[config.mk]
export PLATFORM = ihp-sg13g2
export DESIGN_NAME = usb_rx
export DESIGN_NICKNAME = d
export VERILOG_FILES = /design/src/rtl/usb_pkg.sv /design/src/rtl/usb_crc16.sv /design/src/rtl/usb_rx.sv
export SDC_FILE = /design/constraint.sdc
export NUM_CORES = 1
export LEC_CHECK = 0
export BUFFER_PORTS_ARGS = -buffer_cell sg13g2_buf_2
export CORE_MARGIN = 20
export CORE_UTILIZATION = 45
export DETAILED_ROUTE_END_ITERATION = 10
export PLACE_DENSITY = 0.67
export RECOVER_POWER = 50
export SYNTH_ARGS = -nofsm -noshare
export SYNTH_HDL_FRONTEND = slang
export SYNTH_HIERARCHICAL = 1
export SYNTH_SLANG_ARGS = --single-unit
[constraint.sdc]
create_clock -name clk -period 3.68 [get_ports clk]
set_input_delay 0.184 -clock clk [delete_from_list [all_inputs] [get_ports clk]]
set_output_delay 0.184 -clock clk [all_outputs]
set_load 0.01 [all_outputs]
[src/rtl/usb_pkg.sv]
// Shared USB definitions for the receive and transmit paths.
// Holds PID bytes, packet-type codes, line states, FSM states and CRC16 constants.
package usb_pkg;

   localparam logic [7:0] PID_OUT   = 8'hE1;
   localparam logic [7:0] PID_IN    = 8'h69;
   localparam logic [7:0] PID_DATA0 = 8'hC3;
   localparam logic [7:0] PID_DATA1 = 8'h4B;
   localparam logic [7:0] PID_ACK   = 8'hD2;
   localparam logic [7:0] PID_NAK   = 8'h5A;
   localparam logic [7:0] PID_STALL = 8'h1E;

   localparam logic [2:0] PKT_NONE  = 3'd0;
   localparam logic [2:0] PKT_OUT   = 3'd1;
   localparam logic [2:0] PKT_IN    = 3'd2;
   localparam logic [2:0] PKT_DATA0 = 3'd3;
   localparam logic [2:0] PKT_DATA1 = 3'd4;
   localparam logic [2:0] PKT_ACK   = 3'd5;
   localparam logic [2:0] PKT_NAK   = 3'd6;
   localparam logic [2:0] PKT_STALL = 3'd7;

   // SYNC decodes to 0000_0001 in wire order, i.e. 0x80 once shifted in LSB first
   localparam logic [7:0]  SYNC_PATTERN   = 8'h80;
   localparam logic [15:0] CRC16_POLY     = 16'h8005;
   localparam logic [15:0] CRC16_INIT     = 16'hFFFF;
   localparam logic [15:0] CRC16_RESIDUAL = 16'h800D;

   typedef enum logic [1:0] {
      LINE_SE0 = 2'b00,
      LINE_K   = 2'b01,
      LINE_J   = 2'b10,
      LINE_SE1 = 2'b11
   } line_t;

   typedef enum logic [2:0] {
      RX_IDLE, RX_SYNC, RX_PID, RX_TOKEN, RX_DATA, RX_EOP, RX_ERR
   } rx_state_t;

   function automatic logic [2:0] pidToPacket(input logic [7:0] pid);
      case (pid)
         PID_OUT:   return PKT_OUT;
         PID_IN:    return PKT_IN;
         PID_DATA0: return PKT_DATA0;
         PID_DATA1: return PKT_DATA1;
         PID_ACK:   return PKT_ACK;
         PID_NAK:   return PKT_NAK;
         PID_STALL: return PKT_STALL;
         default:   return PKT_NONE;
      endcase
   endfunction

endpackage

[src/rtl/usb_crc16.sv]
// Serial USB CRC16 engine, one bit per enabled cycle in wire order.
// Shared between the receive and transmit paths.
module usb_crc16 import usb_pkg::*; (
   input  logic        clk,
   input  logic        rst,
   input  logic        clear_i,
   input  logic        shift_en_i,
   input  logic        bit_in_i,
   output logic [15:0] crc_o
);

   logic [15:0] crc_q;
   logic        feedback;

   assign feedback = bit_in_i ^ crc_q[15];

   always_ff @(posedge clk) begin
      if (rst || clear_i) begin
         crc_q <= CRC16_INIT;
      end else if (shift_en_i) begin
         crc_q <= {crc_q[14:0], 1'b0} ^ (feedback ? CRC16_POLY : 16'h0000);
      end
   end

   assign crc_o = crc_q;

endmodule

[src/rtl/usb_rx.sv]
// USB full-speed receive path: synchronizer, bit timing, NRZI decode, unstuffing,
// packet FSM with PID/CRC16 checks and a 2-byte hold pipe that keeps CRC bytes out of the buffer.
module usb_rx import usb_pkg::*; #(
   parameter int CLKS_PER_BIT = 4
) (
   input  logic       clk,
   input  logic       rst,
   input  logic       Dplus_In,
   input  logic       Dminus_In,
   input  logic [6:0] Buffer_Occupancy,
   output logic [2:0] RX_Packet,
   output logic       RX_Data_Ready,
   output logic       RX_Transfer_Active,
   output logic       RX_Error,
   output logic       Flush,
   output logic       Store_RX_Packet_Data,
   output logic [7:0] RX_Packet_Data
);

   localparam int CNT_W = (CLKS_PER_BIT > 2) ? $clog2(CLKS_PER_BIT) : 1;
   localparam logic [CNT_W-1:0] SAMPLE_AT = CNT_W'(CLKS_PER_BIT / 2);
   localparam logic [CNT_W-1:0] WRAP_AT   = CNT_W'(CLKS_PER_BIT - 1);

   logic dpMeta_q, dpSync_q, dmMeta_q, dmSync_q;
   line_t lineNow, line_q, prevLine_q, prevLine_d;
   logic [CNT_W-1:0] cnt_q;
   logic jkEdge, samplePt, se0Now, jkSample, rawBit, decodeActive, stuffSlot;
   logic bitValid, stuffErr, byteDone, toErr, crcClear, crcShift;
   logic [7:0] newByte;
   logic [2:0] pidType;
   logic [15:0] crc;

   rx_state_t state_q, state_d;
   logic [2:0] ones_q, ones_d, bitCnt_q, bitCnt_d, pkt_q, pkt_d, pendPkt_q, pendPkt_d;
   logic [7:0] shift_q, shift_d, held0_q, held0_d, held1_q, held1_d, data_q, data_d;
   logic [1:0] heldCnt_q, heldCnt_d, eopCnt_q, eopCnt_d;
   logic errSe0_q, errSe0_d, err_q, err_d;
   logic ready_q, ready_d, flush_q, flush_d, store_q, store_d;

   assign lineNow  = line_t'({dpSync_q, dmSync_q});
   assign jkEdge   = (lineNow != line_q) && (lineNow inside {LINE_J, LINE_K})
                     && (line_q inside {LINE_J, LINE_K});
   assign samplePt = (cnt_q == SAMPLE_AT);
   assign se0Now   = samplePt && (line_q == LINE_SE0);
   assign jkSample = samplePt && (line_q inside {LINE_J, LINE_K});
   assign rawBit   = (line_q == prevLine_q);
   assign decodeActive = state_q inside {RX_SYNC, RX_PID, RX_TOKEN, RX_DATA};
   assign stuffSlot = (ones_q == 3'd6);
   assign bitValid = jkSample && decodeActive && !stuffSlot;
   assign stuffErr = jkSample && decodeActive && stuffSlot && rawBit;
   assign newByte  = {rawBit, shift_q[7:1]};
   assign byteDone = bitValid && (bitCnt_q == 3'd7);

   // Pad synchronizer plus the bit timer, which re-centres on every J<->K edge
   always_ff @(posedge clk) begin
      if (rst) begin
         dpMeta_q <= 1'b1;
         dpSync_q <= 1'b1;
         dmMeta_q <= 1'b0;
         dmSync_q <= 1'b0;
         line_q   <= LINE_J;
         cnt_q    <= '0;
      end else begin
         dpMeta_q <= Dplus_In;
         dpSync_q <= dpMeta_q;
         dmMeta_q <= Dminus_In;
         dmSync_q <= dmMeta_q;
         line_q   <= lineNow;
         cnt_q    <= (jkEdge || cnt_q == WRAP_AT) ? '0 : cnt_q + CNT_W'(1);
      end
   end

   usb_crc16 uCrc (
      .clk        (clk),
      .rst        (rst),
      .clear_i    (crcClear),
      .shift_en_i (crcShift),
      .bit_in_i   (rawBit),
      .crc_o      (crc)
   );

   always_comb begin
      state_d    = state_q;
      prevLine_d = prevLine_q;
      ones_d     = ones_q;
      bitCnt_d   = bitCnt_q;
      shift_d    = shift_q;
      held0_d    = held0_q;
      held1_d    = held1_q;
      heldCnt_d  = heldCnt_q;
      eopCnt_d   = eopCnt_q;
      errSe0_d   = errSe0_q;
      err_d      = err_q;
      pkt_d      = pkt_q;
      pendPkt_d  = pendPkt_q;
      data_d     = data_q;
      ready_d    = 1'b0;
      flush_d    = 1'b0;
      store_d    = 1'b0;
      toErr      = 1'b0;
      crcClear   = 1'b0;
      crcShift   = bitValid && (state_q == RX_DATA);
      pidType    = pidToPacket(newByte);

      if (jkSample) prevLine_d = line_q;
      if (jkSample && decodeActive) ones_d = (stuffSlot || !rawBit) ? 3'd0 : ones_q + 3'd1;
      if (bitValid) begin
         shift_d  = newByte;
         bitCnt_d = bitCnt_q + 3'd1;
      end

      case (state_q)
         RX_IDLE: begin
            prevLine_d = LINE_J;
            ones_d     = 3'd0;
            bitCnt_d   = 3'd0;
            if (line_q == LINE_K) begin
               state_d = RX_SYNC;
               err_d   = 1'b0;
            end
         end
         RX_SYNC: begin
            if (se0Now || stuffErr) toErr = 1'b1;
            else if (byteDone) begin
               if (newByte == SYNC_PATTERN) state_d = RX_PID;
               else toErr = 1'b1;
            end
         end
         RX_PID: begin
            crcClear = 1'b1;
            if (se0Now || stuffErr) toErr = 1'b1;
            else if (byteDone) begin
               if ((newByte[3:0] == ~newByte[7:4]) && (pidType != PKT_NONE)) begin
                  pendPkt_d = pidType;
                  heldCnt_d = 2'd0;
                  eopCnt_d  = 2'd0;
                  if (pidType inside {PKT_OUT, PKT_IN}) state_d = RX_TOKEN;
                  else if (pidType inside {PKT_DATA0, PKT_DATA1}) state_d = RX_DATA;
                  else state_d = RX_EOP;
               end else toErr = 1'b1;
            end
         end
         RX_TOKEN: begin
            if (se0Now || stuffErr) toErr = 1'b1;
            else if (byteDone) begin
               if (heldCnt_q == 2'd1) state_d = RX_EOP;
               else heldCnt_d = 2'd1;
            end
         end
         RX_DATA: begin
            // End of payload: the two held bytes are the CRC and the residual must match
            if (se0Now) begin
               if (bitCnt_q == 3'd0 && heldCnt_q == 2'd2 && crc == CRC16_RESIDUAL) begin
                  state_d  = RX_EOP;
                  eopCnt_d = 2'd1;
               end else toErr = 1'b1;
            end else if (stuffErr) toErr = 1'b1;
            else if (byteDone) begin
               if (heldCnt_q == 2'd2) begin
                  if (Buffer_Occupancy == 7'd64) toErr = 1'b1;
                  else begin
                     store_d = 1'b1;
                     data_d  = held0_q;
                     held0_d = held1_q;
                     held1_d = newByte;
                  end
               end else if (heldCnt_q == 2'd1) begin
                  held1_d   = newByte;
                  heldCnt_d = 2'd2;
               end else begin
                  held0_d   = newByte;
                  heldCnt_d = 2'd1;
               end
            end
         end
         RX_EOP: begin
            if (samplePt) begin
               if (line_q == LINE_SE0) begin
                  if (eopCnt_q == 2'd2) toErr = 1'b1;
                  else eopCnt_d = eopCnt_q + 2'd1;
               end else if (line_q == LINE_J && eopCnt_q == 2'd2) begin
                  pkt_d   = pendPkt_q;
                  ready_d = pendPkt_q inside {PKT_DATA0, PKT_DATA1};
                  state_d = RX_IDLE;
               end else toErr = 1'b1;
            end
         end
         RX_ERR: begin
            if (samplePt) begin
               if (line_q == LINE_SE0) errSe0_d = 1'b1;
               else if (line_q == LINE_J && errSe0_q) state_d = RX_IDLE;
            end
         end
         default: state_d = RX_IDLE;
      endcase

      if (toErr) begin
         state_d  = RX_ERR;
         err_d    = 1'b1;
         errSe0_d = se0Now;
         flush_d  = (state_q == RX_DATA);
      end
   end

   always_ff @(posedge clk) begin
      if (rst) begin
         state_q    <= RX_IDLE;
         prevLine_q <= LINE_J;
         ones_q     <= '0;
         bitCnt_q   <= '0;
         shift_q    <= '0;
         held0_q    <= '0;
         held1_q    <= '0;
         heldCnt_q  <= '0;
         eopCnt_q   <= '0;
         errSe0_q   <= 1'b0;
         err_q      <= 1'b0;
         pkt_q      <= PKT_NONE;
         pendPkt_q  <= PKT_NONE;
         data_q     <= '0;
         ready_q    <= 1'b0;
         flush_q    <= 1'b0;
         store_q    <= 1'b0;
      end else begin
         state_q    <= state_d;
         prevLine_q <= prevLine_d;
         ones_q     <= ones_d;
         bitCnt_q   <= bitCnt_d;
         shift_q    <= shift_d;
         held0_q    <= held0_d;
         held1_q    <= held1_d;
         heldCnt_q  <= heldCnt_d;
         eopCnt_q   <= eopCnt_d;
         errSe0_q   <= errSe0_d;
         err_q      <= err_d;
         pkt_q      <= pkt_d;
         pendPkt_q  <= pendPkt_d;
         data_q     <= data_d;
         ready_q    <= ready_d;
         flush_q    <= flush_d;
         store_q    <= store_d;
      end
   end

   assign RX_Packet            = pkt_q;
   assign RX_Data_Ready        = ready_q;
   assign RX_Transfer_Active   = state_q inside {RX_SYNC, RX_PID, RX_TOKEN, RX_DATA, RX_EOP};
   assign RX_Error             = err_q;
   assign Flush                = flush_q;
   assign Store_RX_Packet_Data = store_q;
   assign RX_Packet_Data       = data_q;

endmodule
# Yosys cells after proc, flatten, opt, wreduce, memory -nomap -nowiden
# Index checks and enable logic that the tools add are counted.
# Widths: inputs -> output; s select.
[word_totals]
wordCells = 258
out_inout_bits = 16
romBits = 0
latch_bits = 0
mem_count = 0
in_bits = 11
regBits = 82
ram_bits = 0
[op_classes]
n_mul = 0
shift = 0
add_sub_neg = 4
mux = 76
n_eq_ne = 81
n_bitwise = 15
reduce_logical = 57
n_lt_le_gt_ge = 0
div_mod_pow = 0
[op_table]
columns = ["operator", "n"]
rows = [
  ["$mux 3", 21],
  ["$ne 3x3->1 const B", 18],
  ["$ne 2x2->1 const B", 26],
  ["$mux 8", 6],
  ["$pmux 3 s7", 2],
  ["$reduce_and 18->1", 2],
  ["$eq 8x8->1 const B", 4],
  ["$mux 2", 16],
  ["$mux 1", 27],
  ["$eq 8x7->1 const B", 3],
  ["$reduce_bool 2->1", 11],
  ["$eq 3x3->1 const B", 7],
  ["$reduce_and 6->1", 3],
  ["$eq 16x16->1 const B", 1],
  ["$mux 16", 1],
  ["$xor 16x16->16", 1],
  ["$eq 3x2->1 const B", 5],
  ["$logic_and 1x1->1", 15],
  ["$eq 2x2->1 const B", 6],
  ["$not 1->1", 12],
  ["$pmux 2 s3", 2],
  ["$reduce_and 11->1", 1],
  ["$reduce_and 9->1", 1],
  ["$reduce_bool 3->1", 3],
  ["other kinds (25)", 39],
]

# Logic depth before layout (Yosys ltp)
# Gate-level depths: netlist of run 1.
[logic_depth]
depth_word = 12
depth_mapped = 11
mapped_depth_nobuf = 9

# Cells and area by module
# Netlist of run 1, hierarchy kept.
[by_module_without_submodules]
columns = ["module", "cells_per_inst", "seq_area_each_um2", "area_each_um2", "instances"]
rows = [
  ["usb_rx", 442, 3184.3, 6636.8, 1],
  ["usb_crc16", 74, 783.8, 1322.7, 1],
]

# Worst setup path after synthesis of run 1
# Ideal clock, no wire load.
[synth_timing]
kind = "register to register"
startpoint = "register line_q[0]"
endpoint = "register errSe0_q"
stages_incl_launch_ff = 11
required_time_ps = 3554
setup_time_ps = 126
synth_period_minus_slack_ps = 1471
slack_ps = 2209
path_buffers = 2
arrival_ps = 1345
cell_sequence = "dfrbpq_1 buf_16 xnor2_1 nand2_2 or4_1 nand4_1 o21ai_1 a221oi_1 buf_4 a21o_1 a21oi_1"
[synth_via]
elab_chain_cells = 12
word_cells_on_any_way = 46
classes_between = "eq/ne: 12; mux: 16; bitwise: 1; reduce/logical: 17"
[synth_lines]
columns = ["item", "line_no", "text"]
rows = [
  ["start, declared", "usb_rx.sv:25", "line_t lineNow, line_q, prevLine_q, prevLine_d;"],
  ["start signal, assigned", "usb_rx.sv:68", "line_q <= lineNow;"],
  ["branches (longest 12 deep; another with $eq 8x5->1)", "n/a", ""],
  ["end signal, assigned", "usb_rx.sv:234", "errSe0_q <= errSe0_d;"],
  ["end, declared", "usb_rx.sv:37", "logic errSe0_q, errSe0_d, err_q, err_d;"],
]
# Several ways; the timed one is not identified.
# A chain may end at the register's enable or synchronous reset.

# Worst setup path in the final report of run 1
[layout_timing]
startpoint = "register cnt_q[1]"
endpoint = "register held0_q[0]"
[layout_via]
elab_chain_cells = 7
word_cells_on_any_way = 11
classes_between = "eq/ne: 1; bitwise: 2; reduce/logical: 8"
[layout_lines]
columns = ["item", "line_no", "text"]
rows = [
  ["start, declared", "usb_rx.sv:26", "logic [CNT_W-1:0] cnt_q;"],
  ["start signal, assigned", "usb_rx.sv:69", "cnt_q <= (jkEdge || cnt_q == WRAP_AT) ? '0 : cnt_q + CNT_W'(1);"],
  ["$eq 2x2->1 *", "usb_rx.sv:43", "assign samplePt = (cnt_q == SAMPLE_AT);"],
  ["$logic_and 1x1->1", "usb_rx.sv:45", "assign jkSample = samplePt && (line_q inside {LINE_J, LINE_K});"],
  ["$logic_and 1x1->1", "usb_rx.sv:49, usb_rx.sv:50", ""],
  ["$logic_and 1x1->1 (2 in a row)", "usb_rx.sv:50", "assign stuffErr = jkSample && decodeActive && stuffSlot && rawBit;"],
  ["$not 1->1 (no line)", "n/a", ""],
  ["$reduce_and 6->1 (no line) *", "n/a", ""],
  ["end signal, assigned", "usb_rx.sv:230", "held0_q <= held0_d;"],
  ["end, declared", "usb_rx.sv:35", "logic [7:0] shift_q, shift_d, held0_q, held0_d, held1_q, held1_d, data_q, data_d;"],
]
# Every way passes the cells marked *; elsewhere a longest branch is shown, timed or not.

==> results of run 1 <==
-- sequential cells by signal, summed over array words and instances, names as in the netlist, 3 cells and up --
name,flops
state_q,3
ones_q,3
uCrc/crc_o,16
held1_q,8
RX_Packet,3
held0_q,8
pendPkt_q,3
RX_Packet_Data,8
bitCnt_q,3
shift_q,7
-- Yosys cell counts (4+ instances only) --
cell,instances
nand2_1,90
dfrbpq_1,81
a21oi_1,65
nor2_1,39
o21ai_1,29
nand3_1,28
nand2b_1,25
nor2b_1,20
inv_1,14
nor3_1,13
buf_1,11
nand4_1,11
and2_1,8
buf_2,8
nand3b_1,8
a22oi_1,7
xnor2_1,7
nor4_1,6
or2_1,5
buf_4,4
mux2_1,4
xor2_1,4
-- through the flow --
step                      utilization  hold WS [ps]
final                           0.535           116
after global routing            0.535           107
after CTS                       0.538          62.6
after detailed placement        0.508           265
after global placement          0.508           256
after floorplan                     -           246
-- path summary, 6_finish.rpt --
| check | slack [ps] | cells after the start | start | endpoint |
|---|---|---|---|---|
| worst max-delay path | 1620 | 10 | cnt_q[1] | held0_q[0] |
| worst min-delay path | 120 | 3 | rst | uCrc/crc_o[14] |
| worst max register to register | 1620 | 10 | cnt_q[1] | held0_q[0] |
| worst min register to register | 270 | 1 | dmMeta_q | dmSync_q |
-- routing by layer --
metal	vias up	global-route usage	wire length, um
Metal5	-	0	0
Metal4	0	0	272
Metal3	60	0.101	5820
Metal2	1712	0.162	7480
Metal1	2007	-	-
-- worst min-delay path: cells and delay by family --
family                 cells  cell delay [ps]
and+or+nand+nor            2              120
buffers and inverters      1               90
-- logic make-up (layout without fill, tap and decap cells) --
family,count (synthesis),after routing
compound gates,108,108
xor+xnor,11,11
buf+inv,44,106
flops,81,81
mux,4,4
other cells,2,81
simple gates,266,266
-- power by group --
| part | total, mW | internal [mW] | switching [mW] |
|---|---|---|---|
| Clock | 0.586 | 0.340 | 0.245 |
| Combinational | 0.0631 | 0.0201 | 0.0429 |
| Sequential | 1.17 | 1.17 | 0.00464 |
| Total | 1.82 | 1.53 | 0.293 |
-- layout make-up --
cell class                 count  area share
sequential                    81       0.436
clock inverter                15     0.00896
timing repair buffer          58      0.0500
tie                           81      0.0645
inverter                      16     0.00996
multi-input combinational    389       0.388
clock buffer                  17      0.0430
==> results.md, run 1 <==
* Slew headroom at 0.811
* Skew-Pair Late Insertion Delay at 340 ps
* Clock transition at path regs at 30 ps
* Multi-input logic area at 0.00353 sq mm
* CTS root buf: buf_4
* Largest family of logic cells by synthesized area: simple AND/OR/NAND/NOR gates
* 1st-pass router iterations at 4
* Max Fanout on Critical Path at 8
* CORE AREA at 0.0170 sq mm
* Most common cell on crit path: buf_1
* CP Buf/Inv Count at 3
* Via Count at 3779
* Synth Flop Type: dfrbpq_1
* Post-route setup TNS at 0 ps
* Total die area at 0.0299 sq mm
* DRT antenna net count at 0
* Final Total Pwr at 1.82 mW
* Routed WL at 13600 um
* Antenna fix cells at 0
* MaxCap Viol Count at 0
* Slowest cell on crit path: nor2b_1
* Cell Rows at 34
* Fill count at 993
* CTS tree: done
* DRC Markers at 0
* Final Skew at 4.57 ps
* Initial antenna violation count at 0
* Number of global-route vias before repair at 3790
* Area contributors post-synth: dfrbpq_1 50%, nand2_1 8.2%, a21oi_1 7.4%
* Register Area at 0.00397 sq mm
* Tmin final at 2060 ps
* Netlist cell types at 38
* DRT iter0 DRCs at 194
* Crit path DAT at 2270 ps
* Die Y at 173 um
* Syn Area/Cell at 15.4 sq um
* Failing checks: max-fanout violations
* RSZ-0062 raised after global routing: no
* Synthesis-stage register bit count at 81
* Multiplexer share of the synthesized area at 0.00912
* Post-synth top area cell: dfrbpq_1
* Die Wd at 173 um
* P_leak at 525 nW
* Largest stage delay, worst path at 260 ps
* Cts repair resizes at 0
* Fin. max-slew vios at 0
* Startpoint class of the critical path: register
* CTS Buf Count at 17
* Pin count of the biggest net entering global routing at 17
* Outcome: complete, but fails checks
* H-tree depth at 4
* Crit share post-route at 0.559
* HP Class: in2reg
* Yosys warns at 4
* Pwr dens at 200 mW/mm^2
* Most frequent cells in the layout: 90 x nand2_1, 81 x dfrbpq_1, 81 x tiehi, 65 x a21oi_1, 47 x buf_1
* Share of the synthesized area in the top cell type at 0.499
* Drt wl/cell at 20.7 um
* Final critical-path setup slack at 1620 ps
* Final Wtd Congestion at 0.488
* Num tapcells at 0
* # nets final at 655
* Pre-CTS WS at 1770 ps
* Fraction of the mapped netlist area in simple logic gates at 0.287
* Via density per instance at 5.75
* Worst setup EP type: register
* Non-filler cells, final at 657
* Seq/Total Area, Yosys at 0.499
* Post-Syn Instances at 516
* # clock sinks at 81
* Max-fanout violation count at 1
* Share of cells above drive strength 1 at 0.0487
* GRT Util Overall at 0.0638
* Worst EP required at 3890 ps
* Hold_buf cts at 2
* First-pass GRT wire length at 22600 um
* Starting density of the core at 0.467
* Post-detail-place hpwl at 10500 um
* Family with the most delay on the worst path: simple AND/OR/NAND/NOR gates
* Grt ovf at 0
* Post-CTS setup buffers at 0
* F_max at 486 MHz
* I/O Buffers at 26
* Hold Fails Final Rpt at 0
* CP Cell Sequence: nor2b_1, nand4_1, buf_1, nor2_1, nand4_1, buf_1, buf_1, a21oi_1, a21oi_1, nor2_1
* Crit path kind: reg2reg
* Netlist area before placement at 0.00796 sq mm
* Inst Count DP at 623
* Boundary Pins at 27
* # setup viols final at 0
* Worst-margin pin slew at 473 ps
* Area growth, synth to finish at 14.4%
* Xor and xnor area share after synthesis at 0.0201
* Most common cell after layout, fill and taps aside: nand2_1
* Placed instance area at 0.00865 sq mm
* Compound-Gate Fraction of Synth Area at 0.129
* Longest Clk Path Bufs at 2
* Final instance area at 0.00911 sq mm
* VDD IR max at 3.63 mV
Note: power is estimated with default switching activity, not from simulation.
==> run 2: changes to the inputs <==
- clock period: 3.68 -> 2.01 ns (I/O delays scaled with it)
==> results.md, run 2 (synthesized netlist as in run 1, its figures left out) <==
* Outcome: complete, but fails checks (unchanged)
* Failing checks: max-fanout violations (unchanged)
* Worst EP required at 2220 ps (was 3890 ps)
* Non-filler cells, final at 664 (was 657)
* Post-detail-place hpwl at 10800 um (was 10500 um)
* # clock sinks at 81 (unchanged)
* Hold Fails Final Rpt at 0 (unchanged)
* Drt wl/cell at 21.0 um (was 20.7 um)
* Starting density of the core at 0.467 (unchanged)
* Final Skew at 5.79 ps (was 4.57 ps)
* RSZ-0062 raised after global routing: no (unchanged)
* CP Buf/Inv Count at 1 (was 3)
* Via Count at 3812 (was 3779)
* MaxCap Viol Count at 0 (unchanged)
* Max-fanout violation count at 1 (unchanged)
* DRT iter0 DRCs at 156 (was 194)
* Family with the most delay on the worst path: simple AND/OR/NAND/NOR gates (unchanged)
* Crit path DAT at 2020 ps (was 2270 ps)
* Slowest cell on crit path: or4_1 (was nor2b_1)
* GRT Util Overall at 0.0655 (was 0.0638)
* Fin. max-slew vios at 0 (unchanged)
* Worst setup EP type: register (unchanged)
* Die Wd at 173 um (unchanged)
* Hold_buf cts at 3 (was 2)
* Via density per instance at 5.74 (was 5.75)
* Num tapcells at 0 (unchanged)
* # nets final at 662 (was 655)
* VDD IR max at 9.08 mV (was 3.63 mV)
* Largest stage delay, worst path at 270 ps (was 260 ps)
* Max reg flops at 16 (unchanged)
* Area growth, synth to finish at 15.3% (was 14.4%)
* Inst Count DP at 629 (was 623)
* I/O Buffers at 26 (unchanged)
* Longest Clk Path Bufs at 2 (unchanged)
* DRT antenna net count at 0 (unchanged)
* P_leak at 520 nW (was 525 nW)
* Clock transition at path regs at 40 ps (was 30 ps)
* Cts repair resizes at 0 (unchanged)
* # setup viols final at 0 (unchanged)
* Number of global-route vias before repair at 3843 (was 3790)
* Worst-margin pin slew at 304 ps (was 473 ps)
* Most frequent cells in the layout: 91 x nand2_1, 81 x dfrbpq_1, 81 x tiehi, 65 x a21oi_1, 53 x buf_1 (was 90 x nand2_1, 81 x dfrbpq_1, 81 x tiehi, 65 x a21oi_1, 47 x buf_1)
* Post-CTS setup buffers at 0 (unchanged)
* Boundary Pins at 27 (unchanged)
* Crit path kind: reg2reg (unchanged)
* Cell Rows at 34 (unchanged)
* CTS root buf: buf_4 (unchanged)
* Pwr dens at 364 mW/mm^2 (was 200 mW/mm^2)
* CORE AREA at 0.0170 sq mm (unchanged)
* 1st-pass router iterations at 5 (was 4)
* Hold_ws at 146 ps (was 116 ps)
* Pin count of the biggest net entering global routing at 17 (unchanged)
* Tmin final at 1810 ps (was 2060 ps)
* Initial antenna violation count at 0 (unchanged)
* First-pass GRT wire length at 23300 um (was 22600 um)
* Most common cell after layout, fill and taps aside: nand2_1 (unchanged)
* Crit share post-route at 0.899 (was 0.559)
* F_max at 553 MHz (was 486 MHz)
* Die Y at 173 um (unchanged)
* Multi-input logic area at 0.00354 sq mm (was 0.00353 sq mm)
* Grt ovf at 0 (unchanged)
* Share of cells above drive strength 1 at 0.0497 (was 0.0487)
* CTS tree: done (unchanged)
* Antenna fix cells at 0 (unchanged)
* H-tree depth at 4 (unchanged)
* Slew headroom at 0.879 (was 0.811)
* Max Fanout on Critical Path at 7 (was 8)
* CTS Buf Count at 17 (unchanged)
* Fill count at 993 (unchanged)
* CP Cell Sequence: xnor2_1, nand2_1, or4_1, nand4_1, o21ai_1, a221oi_1, buf_1, nand3_1, a21oi_1 (was nor2b_1, nand4_1, buf_1, nor2_1, nand4_1, buf_1, buf_1, a21oi_1, a21oi_1, nor2_1)
* Routed WL at 13900 um (was 13600 um)
* Final Wtd Congestion at 0.490 (was 0.488)
* Post-route setup TNS at 0 ps (unchanged)
* Register Area at 0.00397 sq mm (unchanged)
* HP Class: in2reg (unchanged)
* Skew-Pair Late Insertion Delay at 340 ps (about the same)
* DRC Markers at 0 (unchanged)
* Startpoint class of the critical path: register (unchanged)
* Total die area at 0.0299 sq mm (unchanged)
==> run 2: layout make-up <==
| class | instances | area share |
|---|---|---|
| Multi-Input combinational cell | 389 | 0.386 |
| Timing Repair Buffer | 65 | 0.0562 |
| Inverter | 16 | 0.00969 |
| Sequential cell | 81 | 0.432 |
| Clock inverter | 15 | 0.00890 |
| Clock buffer | 17 | 0.0427 |
| Tie cell | 81 | 0.0641 |
==> run 2: power by group <==
group	total, mW	internal [mW]	switching [mW]
combinational	0.118	0.0387	0.0797
sequential	2.15	2.14	0.00780
clock	1.07	0.622	0.449
==> run 2: worst paths after layout <==
kind	from	to	slack (ps)	cells past startpoint
setup / recovery	line_q[1]	state_q[0]	200	9
hold / removal	Buffer_Occupancy[6]	Store_RX_Packet_Data	150	4
setup reg to reg	line_q[1]	state_q[0]	200	9
hold reg to reg	dmMeta_q	dmSync_q	270	1
==> run 2: tightest hold or removal path, delay by kind of cell <==
| kind | cells | cell delay [ps] |
|---|---|---|
| AND/OR/NAND/NOR | 3 | 280 |
| buffers and inverters | 1 | 50 |
==> run 2: metrics by stage <==
stage               total power [mW]  worst slack, ps  cell area, sq um   util
floorplan                       2.26              539              8530      -
global placement                2.28              316              8690  0.510
detailed placement              2.28              260              8690  0.510
CTS                             3.37              231              9210  0.541
global route                    3.44             15.2              9180  0.539
finish                          3.34              203              9180  0.539
==> run 2: metal layers <==
layer / track usage / routed length, um
Metal5: 0 / 0
Metal4: 0 / 474
Metal3: 0.100 / 5950
Metal2: 0.170 / 7500
==> run 3: changes to the inputs <==
- CORE_UTILIZATION: 45 -> 60
- PLACE_DENSITY: 0.67 -> 0.84
==> results.md, run 3 (synthesized netlist as in run 1, its figures left out) <==
* Outcome: complete, but fails checks (unchanged)
* Failing checks: max-fanout violations (unchanged)
* MaxCap Viol Count at 0 (unchanged)
* P_leak at 251 nW (was 520 nW)
* Routed WL at 13900 um (about the same)
* Largest stage delay, worst path at 310 ps (was 270 ps)
* # nets final at 663 (was 662)
* Startpoint class of the critical path: register (unchanged)
* Drt wl/cell at 20.9 um (was 21.0 um)
* Share of cells above drive strength 1 at 0.0511 (was 0.0497)
* Worst setup EP type: register (unchanged)
* Skew-Pair Late Insertion Delay at 340 ps (about the same)
* Initial antenna violation count at 0 (unchanged)
* Hold_buf cts at 3 (unchanged)
* Final Wtd Congestion at 0.475 (was 0.490)
* Longest Clk Path Bufs at 2 (unchanged)
* Hold Fails Final Rpt at 0 (unchanged)
* Via Count at 3795 (was 3812)
* CORE AREA at 0.0126 sq mm (was 0.0170 sq mm)
* CP Cell Sequence: buf_1, xor2_1, nand4_1, nor2_2, nand4_1, buf_1, a21oi_1, a21oi_1, nor2_1 (was xnor2_1, nand2_1, or4_1, nand4_1, o21ai_1, a221oi_1, buf_1, nand3_1, a21oi_1)
* Post-CTS setup buffers at 0 (unchanged)
* DRT antenna net count at 0 (unchanged)
* HP Class: in2reg (unchanged)
* Most common cell after layout, fill and taps aside: nand2_1 (unchanged)
* Number of global-route vias before repair at 3850 (was 3843)
* Most frequent cells in the layout: 90 x nand2_1, 81 x dfrbpq_1, 81 x tiehi, 65 x a21oi_1, 54 x buf_1 (was 91 x nand2_1, 81 x dfrbpq_1, 81 x tiehi, 65 x a21oi_1, 53 x buf_1)
* Die Wd at 155 um (was 173 um)
* Fin. max-slew vios at 0 (unchanged)
* Metal2 wire length at 7930 um (was 7500 um)
* Num tapcells at 0 (unchanged)
* Total die area at 0.0241 sq mm (was 0.0299 sq mm)
* Antenna fix cells at 0 (unchanged)
* Metal3 wire length at 5470 um (was 5950 um)
* CTS Buf Count at 17 (unchanged)
* Tmin final at 1840 ps (was 1810 ps)
* CTS tree: done (unchanged)
* Max Fanout on Critical Path at 8 (was 7)
* Slew headroom at 0.866 (was 0.879)
* Boundary Pins at 27 (unchanged)
* Top layer in use: Metal4 (unchanged)
* GRT Util Overall at 0.0823 (was 0.0655)
* Max reg flops at 16 (unchanged)
* First-pass GRT wire length at 22800 um (was 23300 um)
* Clock transition at path regs at 30 ps (was 40 ps)
* Cts repair resizes at 0 (unchanged)
* Max-fanout violation count at 1 (unchanged)
* # clock sinks at 81 (unchanged)
* Final Skew at 5.19 ps (was 5.79 ps)
* RSZ-0062 raised after global routing: no (unchanged)
* VDD IR max at 4.50 mV (was 9.08 mV)
* Pwr dens at 362 mW/mm^2 (was 364 mW/mm^2)
* DRC Markers at 0 (unchanged)
* Area growth, synth to finish at 15.4% (was 15.3%)
* 1st-pass router iterations at 4 (was 5)
* Slowest cell on crit path: nand4_1 (was or4_1)
* Metal4 WL at 497 um (was 474 um)
* Pin count of the biggest net entering global routing at 17 (unchanged)
* Cell Rows at 29 (was 34)
* Crit path kind: reg2reg (unchanged)
* Post-detail-place hpwl at 10700 um (was 10800 um)
* Worst EP required at 2230 ps (was 2220 ps)
* Via density per instance at 5.71 (was 5.74)
* Post-route setup TNS at 0 ps (unchanged)
* H-tree depth at 4 (unchanged)
* F_max at 543 MHz (was 553 MHz)
* Hold_ws at 144 ps (was 146 ps)
* Starting density of the core at 0.633 (was 0.467)
* Worst-margin pin slew at 337 ps (was 304 ps)
* Die Y at 155 um (was 173 um)
* Grt ovf at 0 (unchanged)
* DRT iter0 DRCs at 343 (was 156)
* # setup viols final at 0 (unchanged)
* CTS root buf: buf_4 (unchanged)
* Crit path DAT at 2060 ps (was 2020 ps)
* Crit share post-route at 0.916 (was 0.899)
* I/O Buffers at 26 (unchanged)
[run 3: where the power goes]
part / internal (mW) / switching (mW) / total (mW)
Clock: 0.623 / 0.439 / 1.06
Combinational: 0.0386 / 0.0819 / 0.121
Sequential: 2.14 / 0.00896 / 2.15
Total: 2.80 / 0.529 / 3.33
[run 3: area by class of cell]
| type | instances | area, sq um |
|---|---|---|
| fill | 605 | 3390 |
| tie | 81 | 588 |
| inverter | 16 | 88.9 |
| clock buffer | 17 | 392 |
| timing repair buffer | 66 | 523 |
| sequential | 81 | 3970 |
| clock inverter | 15 | 81.6 |
| multi-input combinational | 389 | 3550 |
[run 3: through the flow]
step / power, mW / setup WS, ps / instance area, sq um / util / instances
floorplan: 2.26 / 539 / 8530 / - / 595
global placement: 2.28 / 318 / 8700 / 0.692 / 630
detailed placement: 2.28 / 244 / 8700 / 0.692 / 630
CTS: 3.35 / 184 / 9220 / 0.733 / 665
global route: 3.43 / 18.1 / 9190 / 0.730 / 665
finish: 3.33 / 169 / 9190 / 0.730 / 665
[run 3: path summary, 6_finish.rpt]
kind | startpoint | end | slack, ps | cells after the start
worst max register to register | line_q[0] | held0_q[5] | 170 | 9
worst min-delay path | Buffer_Occupancy[6] | Store_RX_Packet_Data | 140 | 4
worst max-delay path | line_q[0] | held0_q[5] | 170 | 9
worst min register to register | dmMeta_q | dmSync_q | 260 | 1
[run 3: critical path: cells and delay by family (launching register included)]
kind	cells	cell delay, ps
AOI/OAI and AO/OA	2	190
xor gates and xnor gates	1	150
buffers and inverters	2	380
DFF	1	190
and+or+nand+nor	4	800
[run 3: per-layer routing]
metal	GRT usage	vias up
Metal4	0.000576	0
Metal5	0	-
Metal2	0.225	1676
Metal3	0.117	97
Metal1	-	2022
